### config.mk
export PLATFORM = asap7
export DESIGN_NAME = switch_dest_tagger
export DESIGN_NICKNAME = d
export VERILOG_FILES = /design/src/rtl/switch_dest_tagger.sv
export SDC_FILE = /design/constraint.sdc
export NUM_CORES = 2
export LEC_CHECK = 0
export ABC_CLOCK_PERIOD_IN_PS = 2330
export BUFFER_PORTS_ARGS = -buffer_cell BUFx2_ASAP7_75t_R
export CAP_MARGIN = 15
export CORE_ASPECT_RATIO = 1.75
export CORE_MARGIN = 3
export CORE_UTILIZATION = 64
export CORNER = BC
export CTS_CLUSTER_SIZE = 24
export DETAILED_ROUTE_END_ITERATION = 12
export MAX_ROUTING_LAYER = M5
export PLACE_DENSITY = 0.84
export SLEW_MARGIN = 10
export SYNTH_ARGS = -nofsm -noshare
export SYNTH_HDL_FRONTEND = slang
export SYNTH_SLANG_ARGS = --single-unit
### constraint.sdc
# times in ps, capacitances in fF
create_clock -name clk -period 2330 [get_ports clk]
set_clock_uncertainty 20 [all_clocks]
set_input_delay 233 -clock clk [delete_from_list [all_inputs] [get_ports clk]]
set_output_delay 233 -clock clk [all_outputs]
set_load 5 [all_outputs]
### src/rtl/switch_dest_tagger.sv
// switch_dest_tagger
// Learning MAC lookup stage in front of a switch fabric. Every ingress beat is
// registered once (1-cycle latency) and tagged with a one-hot/multi-hot egress
// mask (tdest). The mask is looked up from the destination MAC on the first
// beat of a frame and held for the rest of it. The source MAC, which spans the
// first two beats, is learned against the ingress port on the second beat.
//
// Ports
//   clk, rst                     clock, asynchronous active-high reset
//   s_axis_* (tdata..tuser)      ingress frame stream, tid = ingress port
//   s_axis_tready                combinational: !m_axis_tvalid || m_axis_tready
//   m_axis_* (tdata..tuser)      registered egress stream, tdest = egress mask
//
// Optional feature
//   SWITCH_DEST_TAGGER_AGING_EN  when defined, entries not refreshed between
//                                two sweeps (every AGING_PERIOD cycles) expire.
module switch_dest_tagger #(
    parameter int unsigned AXIS_DATA_WIDTH = 64,
    parameter int unsigned AXIS_KEEP_WIDTH = AXIS_DATA_WIDTH / 8,
    parameter int unsigned AXIS_ID_WIDTH   = 8,
    parameter int unsigned AXIS_USER_WIDTH = 17,
    parameter int unsigned RADIX           = 4,
    parameter int unsigned AXIS_DEST_WIDTH = RADIX,
    parameter int unsigned TABLE_SIZE      = 16,
    parameter int unsigned AGING_PERIOD    = 1000000
) (
    input  logic                       clk,
    input  logic                       rst,
    input  logic [AXIS_DATA_WIDTH-1:0] s_axis_tdata,
    input  logic [AXIS_KEEP_WIDTH-1:0] s_axis_tkeep,
    input  logic                       s_axis_tvalid,
    output logic                       s_axis_tready,
    input  logic                       s_axis_tlast,
    input  logic [AXIS_ID_WIDTH-1:0]   s_axis_tid,
    input  logic [AXIS_USER_WIDTH-1:0] s_axis_tuser,
    output logic [AXIS_DATA_WIDTH-1:0] m_axis_tdata,
    output logic [AXIS_KEEP_WIDTH-1:0] m_axis_tkeep,
    output logic                       m_axis_tvalid,
    input  logic                       m_axis_tready,
    output logic                       m_axis_tlast,
    output logic [AXIS_ID_WIDTH-1:0]   m_axis_tid,
    output logic [AXIS_DEST_WIDTH-1:0] m_axis_tdest,
    output logic [AXIS_USER_WIDTH-1:0] m_axis_tuser
);

    localparam int unsigned MAC_W  = 48;
    localparam int unsigned PORT_W = (RADIX > 1) ? $clog2(RADIX) : 1;
    localparam int unsigned IDX_W  = (TABLE_SIZE > 1) ? $clog2(TABLE_SIZE) : 1;

    // Only the 64-bit beat layout is implemented; the MAC byte positions depend on it.
    if (AXIS_DATA_WIDTH != 64 || AXIS_KEEP_WIDTH != 8 || AGING_PERIOD == 0) begin : g_bad_params
        $error("switch_dest_tagger: unsupported parameter set");
    end

    typedef enum logic [1:0] {ST_FIRST, ST_SECOND, ST_BODY} state_t;

    state_t                     state, state_nxt;
    logic                       s_fire;
    logic                       port_ok;
    logic [PORT_W-1:0]          in_port;
    logic [MAC_W-1:0]           dst_mac, src_mac;
    logic [15:0]                src_lo;      // src MAC bytes 0..1, carried from beat 0
    logic [AXIS_DEST_WIDTH-1:0] frame_dest;  // mask held for the remaining beats
    logic [AXIS_DEST_WIDTH-1:0] first_dest;
    logic                       dst_hit, src_hit, learn_en;
    logic [PORT_W-1:0]          dst_port;
    logic [IDX_W-1:0]           src_idx;

    logic [TABLE_SIZE-1:0]      tbl_valid;
    logic [MAC_W-1:0]           tbl_mac  [TABLE_SIZE];
    logic [PORT_W-1:0]          tbl_port [TABLE_SIZE];
    logic [IDX_W-1:0]           rep_ptr;

    assign s_axis_tready = !m_axis_tvalid || m_axis_tready;
    assign s_fire        = s_axis_tvalid && s_axis_tready;
    assign in_port       = s_axis_tid[PORT_W-1:0];
    assign port_ok       = 32'(s_axis_tid) < RADIX;
    assign dst_mac       = s_axis_tdata[47:0];
    assign src_mac       = {s_axis_tdata[31:0], src_lo};
    // Unicast test uses byte 0 bit 0 of the source MAC, captured with beat 0.
    assign learn_en      = s_fire && (state == ST_SECOND) && !src_lo[0] && port_ok;

    // Associative match of both MACs over valid entries (table contents before any write).
    always_comb begin
        dst_hit  = 1'b0;
        dst_port = '0;
        src_hit  = 1'b0;
        src_idx  = '0;
        for (int i = 0; i < int'(TABLE_SIZE); i++) begin
            if (tbl_valid[i] && tbl_mac[i] == dst_mac) begin
                dst_hit  = 1'b1;
                dst_port = tbl_port[i];
            end
            if (tbl_valid[i] && tbl_mac[i] == src_mac) begin
                src_hit = 1'b1;
                src_idx = IDX_W'(i);
            end
        end
    end

    // Egress mask for a frame's first beat: flood, forward, or filter back to the ingress port.
    always_comb begin
        first_dest = '1;
        if (port_ok) begin
            if (dst_mac[0] || !dst_hit) begin
                first_dest = ~(AXIS_DEST_WIDTH'(1) << in_port);
            end else if (dst_port == in_port) begin
                first_dest = '0;
            end else begin
                first_dest = AXIS_DEST_WIDTH'(1) << dst_port;
            end
        end
    end

    // Frame position state register.
    always_ff @(posedge clk or posedge rst) begin
        if (rst) begin
            state <= ST_FIRST;
        end else begin
            state <= state_nxt;
        end
    end

    // Frame position next state.
    always_comb begin
        state_nxt = state;
        if (s_fire) begin
            if (s_axis_tlast) begin
                state_nxt = ST_FIRST;
            end else begin
                case (state)
                    ST_FIRST:  state_nxt = ST_SECOND;
                    default:   state_nxt = ST_BODY;
                endcase
            end
        end
    end

    // Single output register stage.
    always_ff @(posedge clk or posedge rst) begin
        if (rst) begin
            m_axis_tvalid <= 1'b0;
            m_axis_tdata  <= '0;
            m_axis_tkeep  <= '0;
            m_axis_tlast  <= 1'b0;
            m_axis_tid    <= '0;
            m_axis_tdest  <= '0;
            m_axis_tuser  <= '0;
            frame_dest    <= '0;
            src_lo        <= '0;
        end else if (s_fire) begin
            m_axis_tvalid <= 1'b1;
            m_axis_tdata  <= s_axis_tdata;
            m_axis_tkeep  <= s_axis_tkeep;
            m_axis_tlast  <= s_axis_tlast;
            m_axis_tid    <= s_axis_tid;
            m_axis_tuser  <= s_axis_tuser;
            m_axis_tdest  <= (state == ST_FIRST) ? first_dest : frame_dest;
            if (state == ST_FIRST) begin
                frame_dest <= first_dest;
                src_lo     <= s_axis_tdata[63:48];
            end
        end else if (m_axis_tready) begin
            m_axis_tvalid <= 1'b0;
        end
    end

`ifdef SWITCH_DEST_TAGGER_AGING_EN
    localparam int unsigned AGE_W = (AGING_PERIOD > 1) ? $clog2(AGING_PERIOD) : 1;

    logic [TABLE_SIZE-1:0] tbl_age;
    logic [AGE_W-1:0]      age_cnt;
    logic                  age_sweep;

    assign age_sweep = (age_cnt == AGE_W'(AGING_PERIOD - 1));
`endif

    // MAC table: learning, replacement pointer and (optionally) aging sweep.
    always_ff @(posedge clk or posedge rst) begin
        if (rst) begin
            tbl_valid <= '0;
            rep_ptr   <= '0;
            for (int i = 0; i < int'(TABLE_SIZE); i++) begin
                tbl_mac[i]  <= '0;
                tbl_port[i] <= '0;
            end
`ifdef SWITCH_DEST_TAGGER_AGING_EN
            tbl_age <= '0;
            age_cnt <= '0;
`endif
        end else begin
`ifdef SWITCH_DEST_TAGGER_AGING_EN
            // Sweep first so a learn in the same cycle overrides it for its entry.
            age_cnt <= age_sweep ? '0 : age_cnt + AGE_W'(1);
            if (age_sweep) begin
                tbl_valid <= tbl_valid & tbl_age;
                tbl_age   <= '0;
            end
`endif
            if (learn_en) begin
                if (src_hit) begin
                    tbl_valid[src_idx] <= 1'b1;
                    tbl_port[src_idx]  <= in_port;
`ifdef SWITCH_DEST_TAGGER_AGING_EN
                    tbl_age[src_idx]   <= 1'b1;
`endif
                end else begin
                    tbl_valid[rep_ptr] <= 1'b1;
                    tbl_mac[rep_ptr]   <= src_mac;
                    tbl_port[rep_ptr]  <= in_port;
                    rep_ptr            <= rep_ptr + IDX_W'(1);
`ifdef SWITCH_DEST_TAGGER_AGING_EN
                    tbl_age[rep_ptr]   <= 1'b1;
`endif
                end
            end
        end
    end

endmodule

After elaboration in Yosys (flattened, before gate mapping)
Cells that the tools add are included.
- input port bits: 102
- output and inout port bits: 104
- register bits: 941
- shifts and indexed selects: 2
- multiplexer cells: 85
- add/sub/neg operators: 1
- magnitude comparators: 9
- reduce and logical (&&, ||, !) cells: 49
- bitwise logic cells: 6
- eq/ne operators: 34
- operators with widths (kind ; count):
    $eq A48 B48 Y1 ; 32
    $bwmux W768 ; 1
    $demux W48 S4 ; 1
    $mux W4 ; 17
    $bwmux W32 ; 2
    $mux W48 ; 1
    $logic_and A1 B1 Y1 ; 40
    $mux W2 ; 20
    $mux W1 ; 37
    $mux W32 ; 1
    $or A16 B16 Y16 ; 2
    $demux W2 S4 ; 2
    $mux W16 ; 1
    $ge A5 B5 Y1 const B ; 2
    $lt A4 B5 Y1 const B ; 2
    $lt A5 B1 Y1 const B ; 2
    $not A4 Y5 ; 2
    $demux W1 S4 ; 2
    $ge A4 B1 Y1 const B ; 2
    $lt A8 B3 Y1 const B ; 1
    $shl A1 B2 Y4 const A ; 2
    $add A4 B1 Y4 const B ; 1
    $not A4 Y4 ; 1
    $reduce_and A2 Y1 ; 2
    7 further kinds ; 10

Depth between registers and ports, before layout
- depth in word-level cells: 24
- depth in mapped cells: 17
- mapped depth without buffers: 12

Worst setup path before layout
OpenSTA, ideal clock, no wires.
- path type: in2reg
- start point: input port s_axis_tdata[27]
- end point: register tbl_mac[735] (netlist bit)
- stages on the path: 17
- slack: 1769.5 ps
- arrival time: 525.8 ps
- setup time: 14.7 ps
- cell sequence: BUFx6f -> BUFx6f -> AOI22x1 -> OA211x2 -> AND5x1 -> AND4x1 -> AO33x2 -> AOI211x1 -> AND4x2 -> AND3x1 -> BUFx6f -> BUFx12f -> NAND2x2 -> BUFx3 -> BUFx6f -> NAND2x1 -> OA21x2
- longest elaborated chain between the ends: 20
- elaborated cells between the ends (all ways): 50
- those cells by class: eq/ne (16); mux (16); bitwise (1); reduce/logical (17)
- RTL lines (item ; line ; RTL):
    start, declared ; 29 ; input logic [AXIS_DATA_WIDTH-1:0] s_axis_tdata,
    $eq A48 B48 Y1 ; 94 ; if (tbl_valid[i] && tbl_mac[i] == src_mac) begin
    $logic_and A1 B1 Y1 ; 94 ;
    $mux W1 (15 in series) ; 94 ;
    $mux W1 * ; 94 ;
    $not A1 Y1 (no line) * ; - ;
    $reduce_and A2 Y1 (no line) * ; - ;
    end signal, assigned by index ; 209 ; tbl_mac[rep_ptr] <= src_mac;
    end, declared ; 70 ; logic [MAC_W-1:0] tbl_mac [TABLE_SIZE];
Every way passes the cells marked *; elsewhere a longest branch is shown, timed or not.
A chain may end at the register's enable or synchronous reset.

Worst setup path after layout
- start point: input port s_axis_tdata[2]
- end point: register tbl_port[2] (netlist bit)
- longest elaborated chain between the ends: 24
- elaborated cells between the ends (all ways): 71
- those cells by class: order compare (2); eq/ne (16); mux (35); bitwise (1); reduce/logical (17)
- RTL lines (item ; line ; RTL):
    $eq A48 B48 Y1 ; 94 ;
    $logic_and A1 B1 Y1 ; 94 ;
    $mux W1 ; 94 ;
    $mux W4 (14 in series) ; 94 ;
    $not A4 Y5 (implied by the code) ; 203 ; tbl_port[src_idx] <= in_port;
    $ge A5 B5 Y1 (implied by the code) or $lt A5 B1 Y1 (tied branches) ; 203 ;
    $logic_and A1 B1 Y1 (implied by the code) ; 203 ;
    $mux W2 (implied by the code) ; 203 ;
    $demux W2 S4 ; 203 ;
    $bwmux W32 ; 203 ;
    $mux W32 * ; 201 ; if (src_hit) begin
    end signal, assigned by index ; 203 ;
    end signal, assigned by index ; 210 ; tbl_port[rep_ptr] <= in_port;
    end, declared ; 71 ; logic [PORT_W-1:0] tbl_port [TABLE_SIZE];
Marks and branches as above.

==> results.sh <==
export IMPL_status="finished, violations left"
export IMPL_violations="slew limit"
export IMPL_hold_slack_ps=18.7
export IMPL_layout_min_cycle_time_ps=1012
export IMPL_cts_buffers=47
export IMPL_p_sw_share_pct=37.9
export IMPL_ctsResizeCount=0
export IMPL_wl_per_cell_um=4.53
export IMPL_post_route_util_pct=67.3
export IMPL_arrival_ps=1048
export IMPL_area_delta_synth_final_pct=4.16
export IMPL_clk_path_buf_depth=3
export IMPL_ys_seq_elements=941
export IMPL_switchingPower_mw=0.618
export IMPL_fin_setup_tns_ps=0
export IMPL_grt_use_total_pct=26.1
export IMPL_clock_sinks=941
export IMPL_nets=7907
export IMPL_fin_crit_sh_pct=43.4
export IMPL_routed_via_density=10.2
export IMPL_antenna_cells=0
export IMPL_dp_slack_ps=1340
export IMPL_cts_htree_levels=2
export IMPL_cap_violations=0
export IMPL_fin_area_um2=1060
export IMPL_cts_clk_slew_worst_paths_ps=14
export IMPL_power_leakage_nw=661
export IMPL_place_area_um2=1040
export IMPL_totalWireLength_um=37600
export IMPL_fin_cells=8311
export IMPL_netlist_area_um2=1020
export IMPL_setup_worst_path_end_class="flop"
export IMPL_cts_hold_buffers=0
export IMPL_timing_final_ws_setup_ps=1318
export IMPL_crit_buf_inv=5
export IMPL_final_cell_mix="OA21x2, NAND2x1, DFFASRHQNx1, TIEHIx1, INVx1"
export IMPL_multiInputGateArea_um2=581
export IMPL_drc=0
export IMPL_relSlewSlack_pct=-8.48
export IMPL_num_fill_cells=8061
export IMPL_clk_latency_ps=82
export IMPL_crit_chain="BUFx2, BUFx3, BUFx3, NAND2x1, AND4x1, AND5x1, AND4x1, AND5x1, AOI211x1, AND4x2, AND3x2, BUFx3, NAND3x2, BUFx3, NAND2x1, NOR2x1, AO21x1"
export IMPL_seq_area_um2=357
export IMPL_comb_power_share_pct=37.2
export IMPL_yosysTopAreaCellShare_pct=35.0
export IMPL_place_gp_congestion=0.811
export IMPL_finalHoldViolations=0
export IMPL_synth_cells=7195
export IMPL_rsz0062_at_grt="false"
export IMPL_clock_fmax_ghz=0.988
export IMPL_vdd_drop_max_uv=1390
export IMPL_synth_top_area_cell="DFFASRHQNx1"
export IMPL_rows=194
export IMPL_core_area_um2=1580
export IMPL_synth_distinct_cells=53
export IMPL_route_antenna_remaining_nets=0
export IMPL_async_reset_ff_share_pct=100
export IMPL_cts_setup_buffers=0
export IMPL_die_area_um2=2130
export IMPL_final_common_cell="OA21x2"
export IMPL_crit_required_ps=2366
export IMPL_io_pins=206
export IMPL_power_frac_clock_pct=30.8
export IMPL_synthTopCellsByArea="DFFASRHQNx1, OA21x2, NAND2x1"
export IMPL_critPathKind="input pin to flop"
export IMPL_tightestPinTransition_ps=347
export IMPL_die_w_um=36.2
export IMPL_hpwl_um=24200
export IMPL_setup_violations=0
export IMPL_vias=84900
export IMPL_postSynthAreaPerCell_um2=0.142
export IMPL_critical_path_top_delay_family="simple AND/OR/NAND/NOR gates"
export IMPL_synth_seq_area_share_pct=35.0
export IMPL_root_buffer="BUFx16f"
export IMPL_crit_path_max_fanout=49
export IMPL_grt_pass1_vias=72600
export IMPL_grt_pass1_wl_um=51000
export IMPL_p_seq_share_pct=31.9
export IMPL_power_mw=1.63
export IMPL_grt_ovfl_total=0
export IMPL_intPower_mw=1.01
export IMPL_slew_violations=72
export IMPL_cp_slowest_cell="NAND3x2"
export IMPL_drt_pass1_iterations=8
export IMPL_synthFlopType="DFFASRHQNx1"
export IMPL_holdCritPathClass="flop to flop"
export IMPL_drive_gt1_share_pct=34.0
export IMPL_yosysWarningCount=1
export IMPL_cts_tree="built"
export IMPL_drtIter0Drc=3223
export IMPL_worst_setup_path_start_kind="input pin"
export IMPL_powerDensity_nw_per_um2=1540
export IMPL_slowest_delay_ps=101
export IMPL_placed_cells=8240
export IMPL_die_h_um=58.8
export IMPL_portBuffers=205
export IMPL_crit_top_cell="BUFx3"
export IMPL_grt_max_degree=133
export IMPL_start_util_pct=64.6
## flip-flops by register name, summed over array words and instances, names as in the netlist
register       cells
m_axis_tlast       1
state              2
tbl_mac          768
m_axis_tkeep       8
m_axis_tuser      17
m_axis_tid         8
frame_dest         4
rep_ptr            4
m_axis_tvalid      1
m_axis_tdata      64
tbl_port          32
tbl_valid         16
src_lo            16
## final cells by class
class / instances / area share (%)
clock buffer: 56 / 2.02
clock inverter: 13 / 0.122
inverter: 449 / 1.87
multi-input combinational: 5102 / 54.6
sequential: 941 / 33.6
tap: 486 / 1.33
tie: 941 / 3.87
timing repair buffer: 323 / 2.59
## cells in the mapped netlist (all sizes together) (172+ instances only)
cell / instances
AO21: 223
INV: 449
OR2: 213
XOR2: 326
OA21: 1013
AND4: 284
AO22: 172
NAND2: 984
AOI22: 194
DFFASRHQN: 941
BUF: 702
XNOR2: 313
## final timing paths
path,cells after the start,start,end,slack [ps]
worst max register to register,16,src_lo[4],tbl_port[2],1531
worst min-delay path,1,frame_dest[3],frame_dest[3],19
worst max-delay path,17,s_axis_tdata[2],tbl_port[2],1318
min in group asynchronous,2,rst,tbl_mac[280],162
max in group asynchronous,5,rst,tbl_mac[417],1796
worst min register to register,1,frame_dest[3],frame_dest[3],19
## worst reg2reg max path, stage delays in order, from the launching register on
cell	delay, ps
DFFASRHQNx1	45
BUFx3	33
INVx1	60
BUFx3	51
NAND2x1	76
AND5x1	33
AND4x1	23
AND5x1	37
AOI211x1	17
AND4x2	23
AND3x2	36
BUFx3	51
NAND3x2	112
BUFx3	82
NAND2x1	53
NOR2x1	13
AO21x1	15
## kinds of logic (layout without fill, tap and decap cells)
logic type	Yosys count	in the layout	share of synthesized area, %
compound gates	2243	2243	26.0
simple gates	2220	2220	20.7
buf+inv	1151	841	8.18
flops	941	941	35.0
xor+xnor	639	639	10.1
other cells	1	941	0.00429
## power by group through the flow
| stage | logic (mW) | registers (mW) | clock network, mW |
|---|---|---|---|
| finish | 0.607 | 0.521 | 0.503 |
| global route | 0.604 | 0.521 | 0.513 |
| CTS | 0.580 | 0.521 | 0.498 |
| detailed placement | 0.578 | 0.534 | 0 |
| global placement | 0.575 | 0.533 | 0 |
| floorplan | 0.453 | 0.591 | 0 |
## layer usage
metal	GRT usage (%)	share of wire (%)	wire, µm	vias up
M1	-	-	-	25700
M7	-	0	0	-
M3	41.8	48	17900	11600
M5	11.5	11	3980	0
M2	36.9	21	7940	44500
M4	8.15	21	7800	2962
M6	-	0	0	0
Power figures use the tool's default switching activity.
